===== src/rtl/load_store_unit.sv =====
`default_nettype none
// ---------------------------------------------------------------------------
// load_store_unit : RV32I data-memory access engine (align, lanes, extend)
// Revision 1.0
// ---------------------------------------------------------------------------
module load_store_unit #(
  parameter int XLEN         = 32,
  parameter int LS_SEL_WIDTH = 3
) (
  input  logic                  i_Clock,
  input  logic                  i_Reset_N,
  input  logic                  i_Start,
  input  logic [LS_SEL_WIDTH:0] i_Load_Store_Type,
  input  logic [XLEN-1:0]       i_Address,
  input  logic [XLEN-1:0]       i_Store_Data,
  output logic                  o_Busy,
  output logic                  o_Done,
  output logic                  o_Misaligned,
  output logic [XLEN-1:0]       o_Load_Data,
  output logic                  o_Mem_Valid,
  output logic                  o_Mem_Write,
  output logic [XLEN-1:0]       o_Mem_Address,
  output logic [XLEN-1:0]       o_Mem_Write_Data,
  output logic [3:0]            o_Mem_Byte_Enable,
  input  logic                  i_Mem_Ready,
  input  logic                  i_Mem_Read_Valid,
  input  logic [XLEN-1:0]       i_Mem_Read_Data
);

  // Type code layout: bit3 = store, bit2 = unsigned load, bits[1:0] = size.
  localparam logic [LS_SEL_WIDTH:0] LS_TYPE_NONE = (LS_SEL_WIDTH+1)'(4'h0);
  localparam logic [LS_SEL_WIDTH:0] LS_TYPE_LB   = (LS_SEL_WIDTH+1)'(4'h1);
  localparam logic [LS_SEL_WIDTH:0] LS_TYPE_LH   = (LS_SEL_WIDTH+1)'(4'h2);
  localparam logic [LS_SEL_WIDTH:0] LS_TYPE_LW   = (LS_SEL_WIDTH+1)'(4'h3);
  localparam logic [LS_SEL_WIDTH:0] LS_TYPE_LBU  = (LS_SEL_WIDTH+1)'(4'h5);
  localparam logic [LS_SEL_WIDTH:0] LS_TYPE_LHU  = (LS_SEL_WIDTH+1)'(4'h6);
  localparam logic [LS_SEL_WIDTH:0] LS_TYPE_SB   = (LS_SEL_WIDTH+1)'(4'h9);
  localparam logic [LS_SEL_WIDTH:0] LS_TYPE_SH   = (LS_SEL_WIDTH+1)'(4'hA);
  localparam logic [LS_SEL_WIDTH:0] LS_TYPE_SW   = (LS_SEL_WIDTH+1)'(4'hB);

  localparam logic [1:0] SIZE_BYTE = 2'd0;
  localparam logic [1:0] SIZE_HALF = 2'd1;
  localparam logic [1:0] SIZE_WORD = 2'd2;

  typedef enum logic [1:0] {
    IDLE      = 2'd0,
    REQUEST   = 2'd1,
    WAIT_READ = 2'd2,
    DONE      = 2'd3
  } state_t;

  state_t                  state_q;
  logic [LS_SEL_WIDTH:0]   type_q;
  logic [1:0]              offset_q;
  logic                    busy_q, done_q, misaligned_q;
  logic [XLEN-1:0]         load_data_q;
  logic                    mem_valid_q, mem_write_q;
  logic [XLEN-1:0]         mem_addr_q, mem_wdata_q;
  logic [3:0]              mem_be_q;

  logic                    type_ok_d, is_store_d, misaligned_d;
  logic [1:0]              size_d;
  logic [3:0]              be_d;
  logic [XLEN-1:0]         wdata_d, load_data_d;
  logic [7:0]              rd_byte;
  logic [15:0]             rd_half;

  always_comb begin
    type_ok_d  = 1'b1;
    is_store_d = 1'b0;
    size_d     = SIZE_BYTE;
    case (i_Load_Store_Type)
      LS_TYPE_LB, LS_TYPE_LBU: size_d = SIZE_BYTE;
      LS_TYPE_LH, LS_TYPE_LHU: size_d = SIZE_HALF;
      LS_TYPE_LW:              size_d = SIZE_WORD;
      LS_TYPE_SB: begin size_d = SIZE_BYTE; is_store_d = 1'b1; end
      LS_TYPE_SH: begin size_d = SIZE_HALF; is_store_d = 1'b1; end
      LS_TYPE_SW: begin size_d = SIZE_WORD; is_store_d = 1'b1; end
      default:    type_ok_d = 1'b0;
    endcase

    misaligned_d = ((size_d == SIZE_HALF) && i_Address[0]) ||
                   ((size_d == SIZE_WORD) && (i_Address[1:0] != 2'b00));

    case (size_d)
      SIZE_BYTE: begin
        be_d    = 4'b0001 << i_Address[1:0];
        wdata_d = {(XLEN/8){i_Store_Data[7:0]}};
      end
      SIZE_HALF: begin
        be_d    = 4'b0011 << i_Address[1:0];
        wdata_d = {(XLEN/16){i_Store_Data[15:0]}};
      end
      default: begin
        be_d    = 4'b1111;
        wdata_d = i_Store_Data;
      end
    endcase
  end

  // Lane extraction uses the offset captured at start, not the live address.
  assign rd_byte = i_Mem_Read_Data[{offset_q, 3'b000} +: 8];
  assign rd_half = i_Mem_Read_Data[{offset_q[1], 4'b0000} +: 16];

  always_comb begin
    load_data_d = i_Mem_Read_Data;
    case (type_q)
      LS_TYPE_LB:  load_data_d = {{(XLEN-8){rd_byte[7]}}, rd_byte};
      LS_TYPE_LBU: load_data_d = {{(XLEN-8){1'b0}}, rd_byte};
      LS_TYPE_LH:  load_data_d = {{(XLEN-16){rd_half[15]}}, rd_half};
      LS_TYPE_LHU: load_data_d = {{(XLEN-16){1'b0}}, rd_half};
      default:     load_data_d = i_Mem_Read_Data;
    endcase
  end

  always_ff @(posedge i_Clock or negedge i_Reset_N) begin
    if (!i_Reset_N) begin
      state_q      <= IDLE;
      type_q       <= LS_TYPE_NONE;
      offset_q     <= 2'b00;
      busy_q       <= 1'b0;
      done_q       <= 1'b0;
      misaligned_q <= 1'b0;
      load_data_q  <= '0;
      mem_valid_q  <= 1'b0;
      mem_write_q  <= 1'b0;
      mem_addr_q   <= '0;
      mem_wdata_q  <= '0;
      mem_be_q     <= 4'b0000;
    end else begin
      done_q       <= 1'b0;
      misaligned_q <= 1'b0;
      case (state_q)
        IDLE: begin
          if (i_Start && type_ok_d) begin
            type_q   <= i_Load_Store_Type;
            offset_q <= i_Address[1:0];
            busy_q   <= 1'b1;
            if (misaligned_d) begin
              state_q      <= DONE;
              done_q       <= 1'b1;
              misaligned_q <= 1'b1;
            end else begin
              state_q     <= REQUEST;
              mem_valid_q <= 1'b1;
              mem_write_q <= is_store_d;
              mem_addr_q  <= {i_Address[XLEN-1:2], 2'b00};
              mem_wdata_q <= wdata_d;
              mem_be_q    <= be_d;
            end
          end
        end
        REQUEST: begin
          if (i_Mem_Ready) begin
            mem_valid_q <= 1'b0;
            if (mem_write_q) begin
              state_q <= DONE;
              done_q  <= 1'b1;
            end else begin
              state_q <= WAIT_READ;
            end
          end
        end
        WAIT_READ: begin
          if (i_Mem_Read_Valid) begin
            load_data_q <= load_data_d;
            state_q     <= DONE;
            done_q      <= 1'b1;
          end
        end
        DONE: begin
          state_q <= IDLE;
          busy_q  <= 1'b0;
        end
        default: state_q <= IDLE;
      endcase
    end
  end

  assign o_Busy            = busy_q;
  assign o_Done            = done_q;
  assign o_Misaligned      = misaligned_q;
  assign o_Load_Data       = load_data_q;
  assign o_Mem_Valid       = mem_valid_q;
  assign o_Mem_Write       = mem_write_q;
  assign o_Mem_Address     = mem_addr_q;
  assign o_Mem_Write_Data  = mem_wdata_q;
  assign o_Mem_Byte_Enable = mem_be_q;

endmodule
`default_nettype wire


===== config.mk =====
export PLATFORM = asap7
export DESIGN_NAME = load_store_unit
export DESIGN_NICKNAME = d
export VERILOG_FILES = /design/src/rtl/load_store_unit.sv
export SDC_FILE = /design/constraint.sdc
export NUM_CORES = 1
export LEC_CHECK = 0
export BUFFER_PORTS_ARGS = -buffer_cell BUFx2_ASAP7_75t_R
export CORE_MARGIN = 0.75
export CORE_UTILIZATION = 40
export CORNER = TC
export CTS_CLUSTER_SIZE = 8
export DETAILED_ROUTE_END_ITERATION = 10
export HOLD_SLACK_MARGIN = 8.0
export PLACE_DENSITY = 0.71
export RECOVER_POWER = 100
export SYNTH_ARGS = -nofsm -noshare
export SYNTH_HDL_FRONTEND = slang
export SYNTH_SLANG_ARGS = --single-unit

===== constraint.sdc =====
# times in ps, capacitances in fF
create_clock -name i_Clock -period 610 [get_ports i_Clock]
set_input_delay 91.5 -clock i_Clock [delete_from_list [all_inputs] [get_ports i_Clock]]
set_output_delay 91.5 -clock i_Clock [all_outputs]
set_load 2 [all_outputs]

==> results.md, run 1 <==
* Hold_buf cts at 0
* Critical path launch point: state_q[0]$_DFFE_PN0P_
* Routed WL at 1.92 mm
* Critical Path RT at 658 ps
* Hold Slack at 44.8 ps
* Grt total ovfl at 0
* First-pass GRT wire length at 2.93 mm
* Fmax at 2.15 GHz
* Die ar. at 251 sq um
* Initial drt markers at 187
* Final Net Count at 984
* CP Class: flop to flop
* GRT Total Usage at 9.22%
* Final setup viols at 0
* Worst skew pair latency at 66 ps
* Syn Inst Count at 583
* Hold Crit Class: primary input to flop
* RR Startpoint: state_q[0]$_DFFE_PN0P_
* Worst slew pin tran at 344 ps
* Total of warnings raised by yosys at 1
* Fillers at 1145
* Hold Violations, Final at 0
* Clk buf depth at 2
* Status: finished with violations
* Multi-input gate area at 31.0 sq um
* Via density at 6.63
* Post-DP HPWL at 1.44 mm
* H-tree depth at 3
* Commonest non-fill, non-tap cells in the layout: BUFx2 (210), INVx1 (131), DFFASRHQNx1 (111), TIEHIx1 (111), AO21x1 (69)
* Total CTS buffers at 9
* Number of global-route vias before repair at 5966
* Post-route ant nets at 0
* Slew margin rel. at -7.48%
* ANT cells at 0
* Setup TNS at 0 ps
* Setup repair bufs after CTS at 0
* Final max-slew violation count at 77
* Final core utilization at 51.8%
* Cell area power density at 9870 nW/um^2
* DRC viols at 0
* Critical path data arrival time at 513 ps
* Peak supply drop at 2740 uV
* Share of layout cells above drive strength 1 at 38.7%
* PostCTS Resize Cnt at 0
* Vias at 6540
* Max FO, Critical Path at 76
* Clock period minus worst slack at 465 ps
* Clock-pin slew on the worst setup and hold paths at 30 ps
* Most common library cell in the layout ignoring fill and taps: BUFx2
* FF/Latch Area at 42.1 sq um
* CTS sink cnt at 111
* # IOs at 210
* Largest net degree at the start of global routing at 77
* Cell Area, Synth at 82.4 sq um
* Initial Util at 41.0%
* Ys async rst share at 100%
* Chip Height at 15.9 um
* Root buffer cell: BUFx4
* Tcrit/Tclk final at 76.2%
* Failing checks: max-slew violations
* Pleak at 69.0 nW
* # port buffers at 207
* Ys flop type: DFFASRHQNx1
* RSZ-0062 raised after global routing: no
* TritonCTS clock tree: built
* Maxcap violations at 0
* Layout Skew at 4.00 ps
* Core box area at 201 sq um
* CP Launch Type: flop
* #FFs+latches synth at 111
* Pre-CTS setup slack at 164 ps
* Die width at 15.9 um
* Sequential area share after synthesis at 51.1%
* Worst setup EP type: flop
* Placement Rows at 52
* GPL Wtd Cong at 0.542
* Yosys cell types at 30
* Setup ws final at 145 ps
* Syn_area_per_cell at 0.141 sq um
* HP Start: i_Mem_Read_Data[16]
* Area growth, synth to finish at 26.3%
* DR WL/cell at 1.94 um
* TritonRoute pass-1 iters at 4
cells in the mapped netlist, types with 2 or more instances:
master       count  area (sq um)
BUFx4f           3         0.350
AND3x1           7         0.612
AOI22x1          2         0.292
AO221x1         26          3.79
OR3x1           12          1.05
OR2x2            2         0.175
AND2x2          51          4.46
AO32x1          15          1.75
OA22x2           2         0.292
INVx1          130          5.69
OA211x2         21          2.45
AO21x2          15          1.53
DFFASRHQNx1    111          42.1
AOI21x1         17          1.98
AO21x1          69          6.04
AO22x1           8          1.05
NAND2x1         16          1.40
NOR2x1          10         0.875
BUFx2           24          1.75
BUFx6f           9          1.31
OA21x2          23          2.35
OAI21x1          2         0.233
final timing paths:
| kind | slack, ps | cells past startpoint | endpoint |
|---|---|---|---|
| hold reg to reg | 56 | 1 | o_Mem_Valid$_DFFE_PN0P_ |
| max in group asynchronous | 313 | 2 | o_Mem_Address[4]$_DFFE_PN0P_ |
| min in group asynchronous | 70 | 1 | o_Mem_Write_Data[13]$_DFFE_PN0P_ |
| setup / recovery | 145 | 5 | o_Mem_Write_Data[29]$_DFFE_PN0P_ |
| hold / removal | 45 | 2 | o_Load_Data[16]$_DFFE_PN0P_ |
| setup reg to reg | 145 | 5 | o_Mem_Write_Data[29]$_DFFE_PN0P_ |
layout make-up:
type	instances	share of cell area, %
sequential	111	40.4
multi-input combinational	302	29.8
timing repair buffer	211	14.8
inverter	131	5.51
tie	113	4.75
tap	104	2.92
clock buffer	14	1.68
clock inverter	1	0.0981
kinds of logic after synthesis:
logic type	Yosys count	share of synthesized area [%]
AOI/OAI and AO/OA	202	26.9
buffers and inverters	168	11.2
DFF	111	51.1
other	2	0.106
and+or+nand+nor	100	10.7
through the flow:
| step | total power [mW] | instances | instance area [sq um] |
|---|---|---|---|
| floorplan | 0.763 | 694 | 87.2 |
| global placement | 0.911 | 972 | 102 |
| detailed placement | 0.915 | 972 | 102 |
| CTS | 1.03 | 987 | 104 |
| global route | 1.07 | 987 | 104 |
| finish | 1.03 | 987 | 104 |
registers in the layout, summed over array words and instances, names as in the netlist:
| signal | count |
|---|---|
| o_Mem_Byte_Enable | 4 |
| o_Misaligned | 1 |
| state_q | 2 |
| o_Mem_Valid | 1 |
| offset_q | 2 |
| o_Mem_Write_Data | 32 |
| o_Done | 1 |
| o_Mem_Write | 1 |
| type_q | 4 |
| o_Load_Data | 32 |
| o_Mem_Address | 30 |
| o_Busy | 1 |
power by group:
group | internal (mW) | switching (mW)
clock network | 0.0541 | 0.0675
logic | 0.237 | 0.252
registers | 0.362 | 0.0541
layer usage:
layer	routed length, um	up-vias	track usage [%]	share of wire (%)
M7	0	-	0	0
M6	0	0	0	0
M5	120	0	4.02	6.3
M4	214	134	3.35	11
M3	848	477	16.4	44
M2	733	3529	22.1	38
M1	-	2400	-	-
critical path, cell delays in order, from the launching register on:
cell	delay, ps
DFFASRHQNx1	82
OA211x2	51
OA211x2	65
OAI21x1	16
BUFx2	132
OA21x2	62
Power figures use the tool's default switching activity.
==> run 2: changes to the inputs <==
- clock period: 610 -> 480 ps (I/O delays scaled with it)
==> run 2 against run 1 <==
Effect of this change: the flow now finishes without violations; highest routed layer unchanged; routed wire length is 0.21% higher; sequential cell count stayed put; critical path depth is 1 higher; core utilization hardly changed; sequential power is 27% higher; largest cell class unchanged; clock power is 18% higher; via count is 0.35% lower.
==> results.md, run 2 (synthesis results as in run 1) <==
* Status: completed (was finished with violations)
* First-pass GRT wire length at 2.92 mm (was 2.93 mm)
* Setup TNS at 0 ps (unchanged)
* Maxcap violations at 0 (unchanged)
* Clk buf depth at 2 (unchanged)
* WL M2 at 738 um (was 733 um)
* Area growth, synth to finish at 26.4% (was 26.3%)
* Routed WL at 1.92 mm (about the same)
* R2r setup slk at 92 ps (was 145 ps)
* CP max-delay cell: DFFASRHQNx1 (was BUFx2)
* Share of layout cells above drive strength 1 at 38.9% (was 38.7%)
* Critical path data arrival time at 438 ps (was 513 ps)
* Total chip power at 1.29 mW (was 1.03 mW)
* Worst skew pair latency at 67 ps (was 66 ps)
* ANT cells at 0 (unchanged)
* DR WL/cell at 1.94 um (about the same)
* CP Launch Type: flop (unchanged)
* Critical path's largest stage delay at 82 ps (was 132 ps)
* # IOs at 210 (unchanged)
* Root buffer cell: BUFx4 (unchanged)
* Post-route ant nets at 0 (unchanged)
* Crit path cell chain: OA211x2 -> OA211x2 -> BUFx2 -> OAI21x1 -> BUFx10 -> OA21x2 (was OA211x2 -> OA211x2 -> OAI21x1 -> BUFx2 -> OA21x2)
* M3 routed WL at 847 um (was 848 um)
* Hold worst-path end: o_Load_Data[25]$_DFFE_PN0P_ (was o_Load_Data[16]$_DFFE_PN0P_)
* M4 wire len at 214 um (unchanged)
* Initial drt markers at 200 (was 187)
* # port buffers at 207 (unchanged)
* GRT Total Usage at 9.21% (was 9.22%)
* Worst setup EP type: flop (unchanged)
* Total CTS buffers at 9 (unchanged)
* TritonCTS clock tree: built (unchanged)
* Layout Skew at 4.41 ps (was 4.00 ps)
* H-tree depth at 3 (unchanged)
* Critical Path RT at 531 ps (was 658 ps)
* FF-to-FF path depth at 6 (was 5)
* CTS sink cnt at 111 (unchanged)
* Placement Rows at 52 (unchanged)
* Final max-slew violation count at 0 (was 77)
* TritonRoute pass-1 iters at 4 (unchanged)
* Slew margin rel. at 5.59% (was -7.48%)
* Worst slew pin tran at 302 ps (was 344 ps)
* Hold Slack at 22.6 ps (was 44.8 ps)
* Hold path cells at 2 (unchanged)
* Die ar. at 251 sq um (unchanged)
* Crit-path most repeated cell: OA211x2 (unchanged)
* HP Start: i_Mem_Read_Data[25] (was i_Mem_Read_Data[16])
* RR Startpoint: state_q[0]$_DFFE_PN0P_ (unchanged)
* Pleak at 69.3 nW (was 69.0 nW)
* Setup repair bufs after CTS at 0 (unchanged)
* Post-DP HPWL at 1.46 mm (was 1.44 mm)
* RSZ-0062 raised after global routing: no (unchanged)
* Largest net degree at the start of global routing at 67 (was 77)
* Max FO, Critical Path at 64 (was 76)
* Hold Crit Class: primary input to flop (unchanged)
* DRC viols at 0 (unchanged)
* Hold Violations, Final at 0 (unchanged)
* GPL Wtd Cong at 0.549 (was 0.542)
* Clock period minus worst slack at 388 ps (was 465 ps)
* FF-to-FF End: o_Mem_Write_Data[25]$_DFFE_PN0P_ (was o_Mem_Write_Data[29]$_DFFE_PN0P_)
* Fmax at 2.58 GHz (was 2.15 GHz)
* Number of global-route vias before repair at 5953 (was 5966)
* Clock-pin slew on the worst setup and hold paths at 34 ps (was 30 ps)
* Vias at 6517 (was 6540)
* Final Net Count at 986 (was 984)
* Chip Height at 15.9 um (unchanged)
* Final setup viols at 0 (unchanged)
* Core box area at 201 sq um (unchanged)
* CP Class: flop to flop (unchanged)
* Die width at 15.9 um (unchanged)
* Initial Util at 41.0% (unchanged)
* Most common library cell in the layout ignoring fill and taps: BUFx2 (unchanged)
* Cell area power density at 12400 nW/um^2 (was 9870 nW/um^2)
* Via density at 6.58 (was 6.63)
* Hold_buf cts at 0 (unchanged)
* Grt total ovfl at 0 (unchanged)
* PostCTS Resize Cnt at 0 (unchanged)
* Commonest non-fill, non-tap cells in the layout: BUFx2 (209), INVx1 (131), DFFASRHQNx1 (111), TIEHIx1 (111), AO21x1 (69) (was BUFx2 (210), INVx1 (131), DFFASRHQNx1 (111), TIEHIx1 (111), AO21x1 (69))
* Tcrit/Tclk final at 80.7% (was 76.2%)
* Peak supply drop at 2980 uV (was 2740 uV)
[run 2: cell types whose count changed in the layout (fill, tap and decap cells not counted), sizes merged]
cell,change
INV,+5
BUF,-2
[run 2: report_power, final]
group	total [mW]	internal [mW]	switching (mW)
clock	0.144	0.0494	0.0950
sequential	0.529	0.460	0.0687
combinational	0.620	0.300	0.320
total	1.29	0.810	0.483
[run 2: area by class of cell]
cell class                      count  area (sq um)
Clock buffer                       10          1.12
Clock inverter                      6         0.525
Fill cell                        1143          96.8
Inverter                          131          5.73
Multi-Input combinational cell    302          31.0
Sequential cell                   111          42.1
Tap cell                          104          3.03
Tie cell                          113          4.94
Timing Repair Buffer              213          15.7
[run 2: metrics by stage]
step,util (%),cell area (sq um),cells,worst slack [ps]
2_1_floorplan,-,87.2,694,192
3_3_place_gp,51.1,103,974,104
3_5_place_dp,51.1,103,974,102
4_1_cts,51.9,104,990,111
5_1_grt,51.8,104,990,78.6
6_report,51.8,104,990,92.4
[run 2: routing by layer]
layer | track usage (%) | vias up | part of all wire, %
M1 | - | 2405 | -
M2 | 22.5 | 3494 | 38
M3 | 16.2 | 476 | 44
M4 | 3.19 | 142 | 11
M5 | 3.94 | 0 | 6.3
M6 | 0 | 0 | 0
M7 | 0 | - | 0
[run 2: worst max-delay path, delay by kind of cell, from the launching register on]
family,cells,cell delay (ps)
AO/OA/AOI/OAI,4,169
buffers and inverters,2,105
flip-flops,1,82
[run 2: how the worst max path moves through the flow]
stage,from,to,slack [ps]
finish,state_q[0]$_DFFE_PN0P_,o_Mem_Write_Data[25]$_DFFE_PN0P_,92
global route,state_q[0]$_DFFE_PN0P_,o_Mem_Write_Data[25]$_DFFE_PN0P_,79
CTS,state_q[0]$_DFFE_PN0P_,o_Mem_Write_Data[25]$_DFFE_PN0P_,111
detailed placement,i_Load_Store_Type[0],o_Mem_Write_Data[25]$_DFFE_PN0P_,102
global placement,i_Load_Store_Type[0],o_Mem_Write_Data[25]$_DFFE_PN0P_,104
floorplan,i_Load_Store_Type[0],o_Mem_Write_Data[24]$_DFFE_PN0P_,192
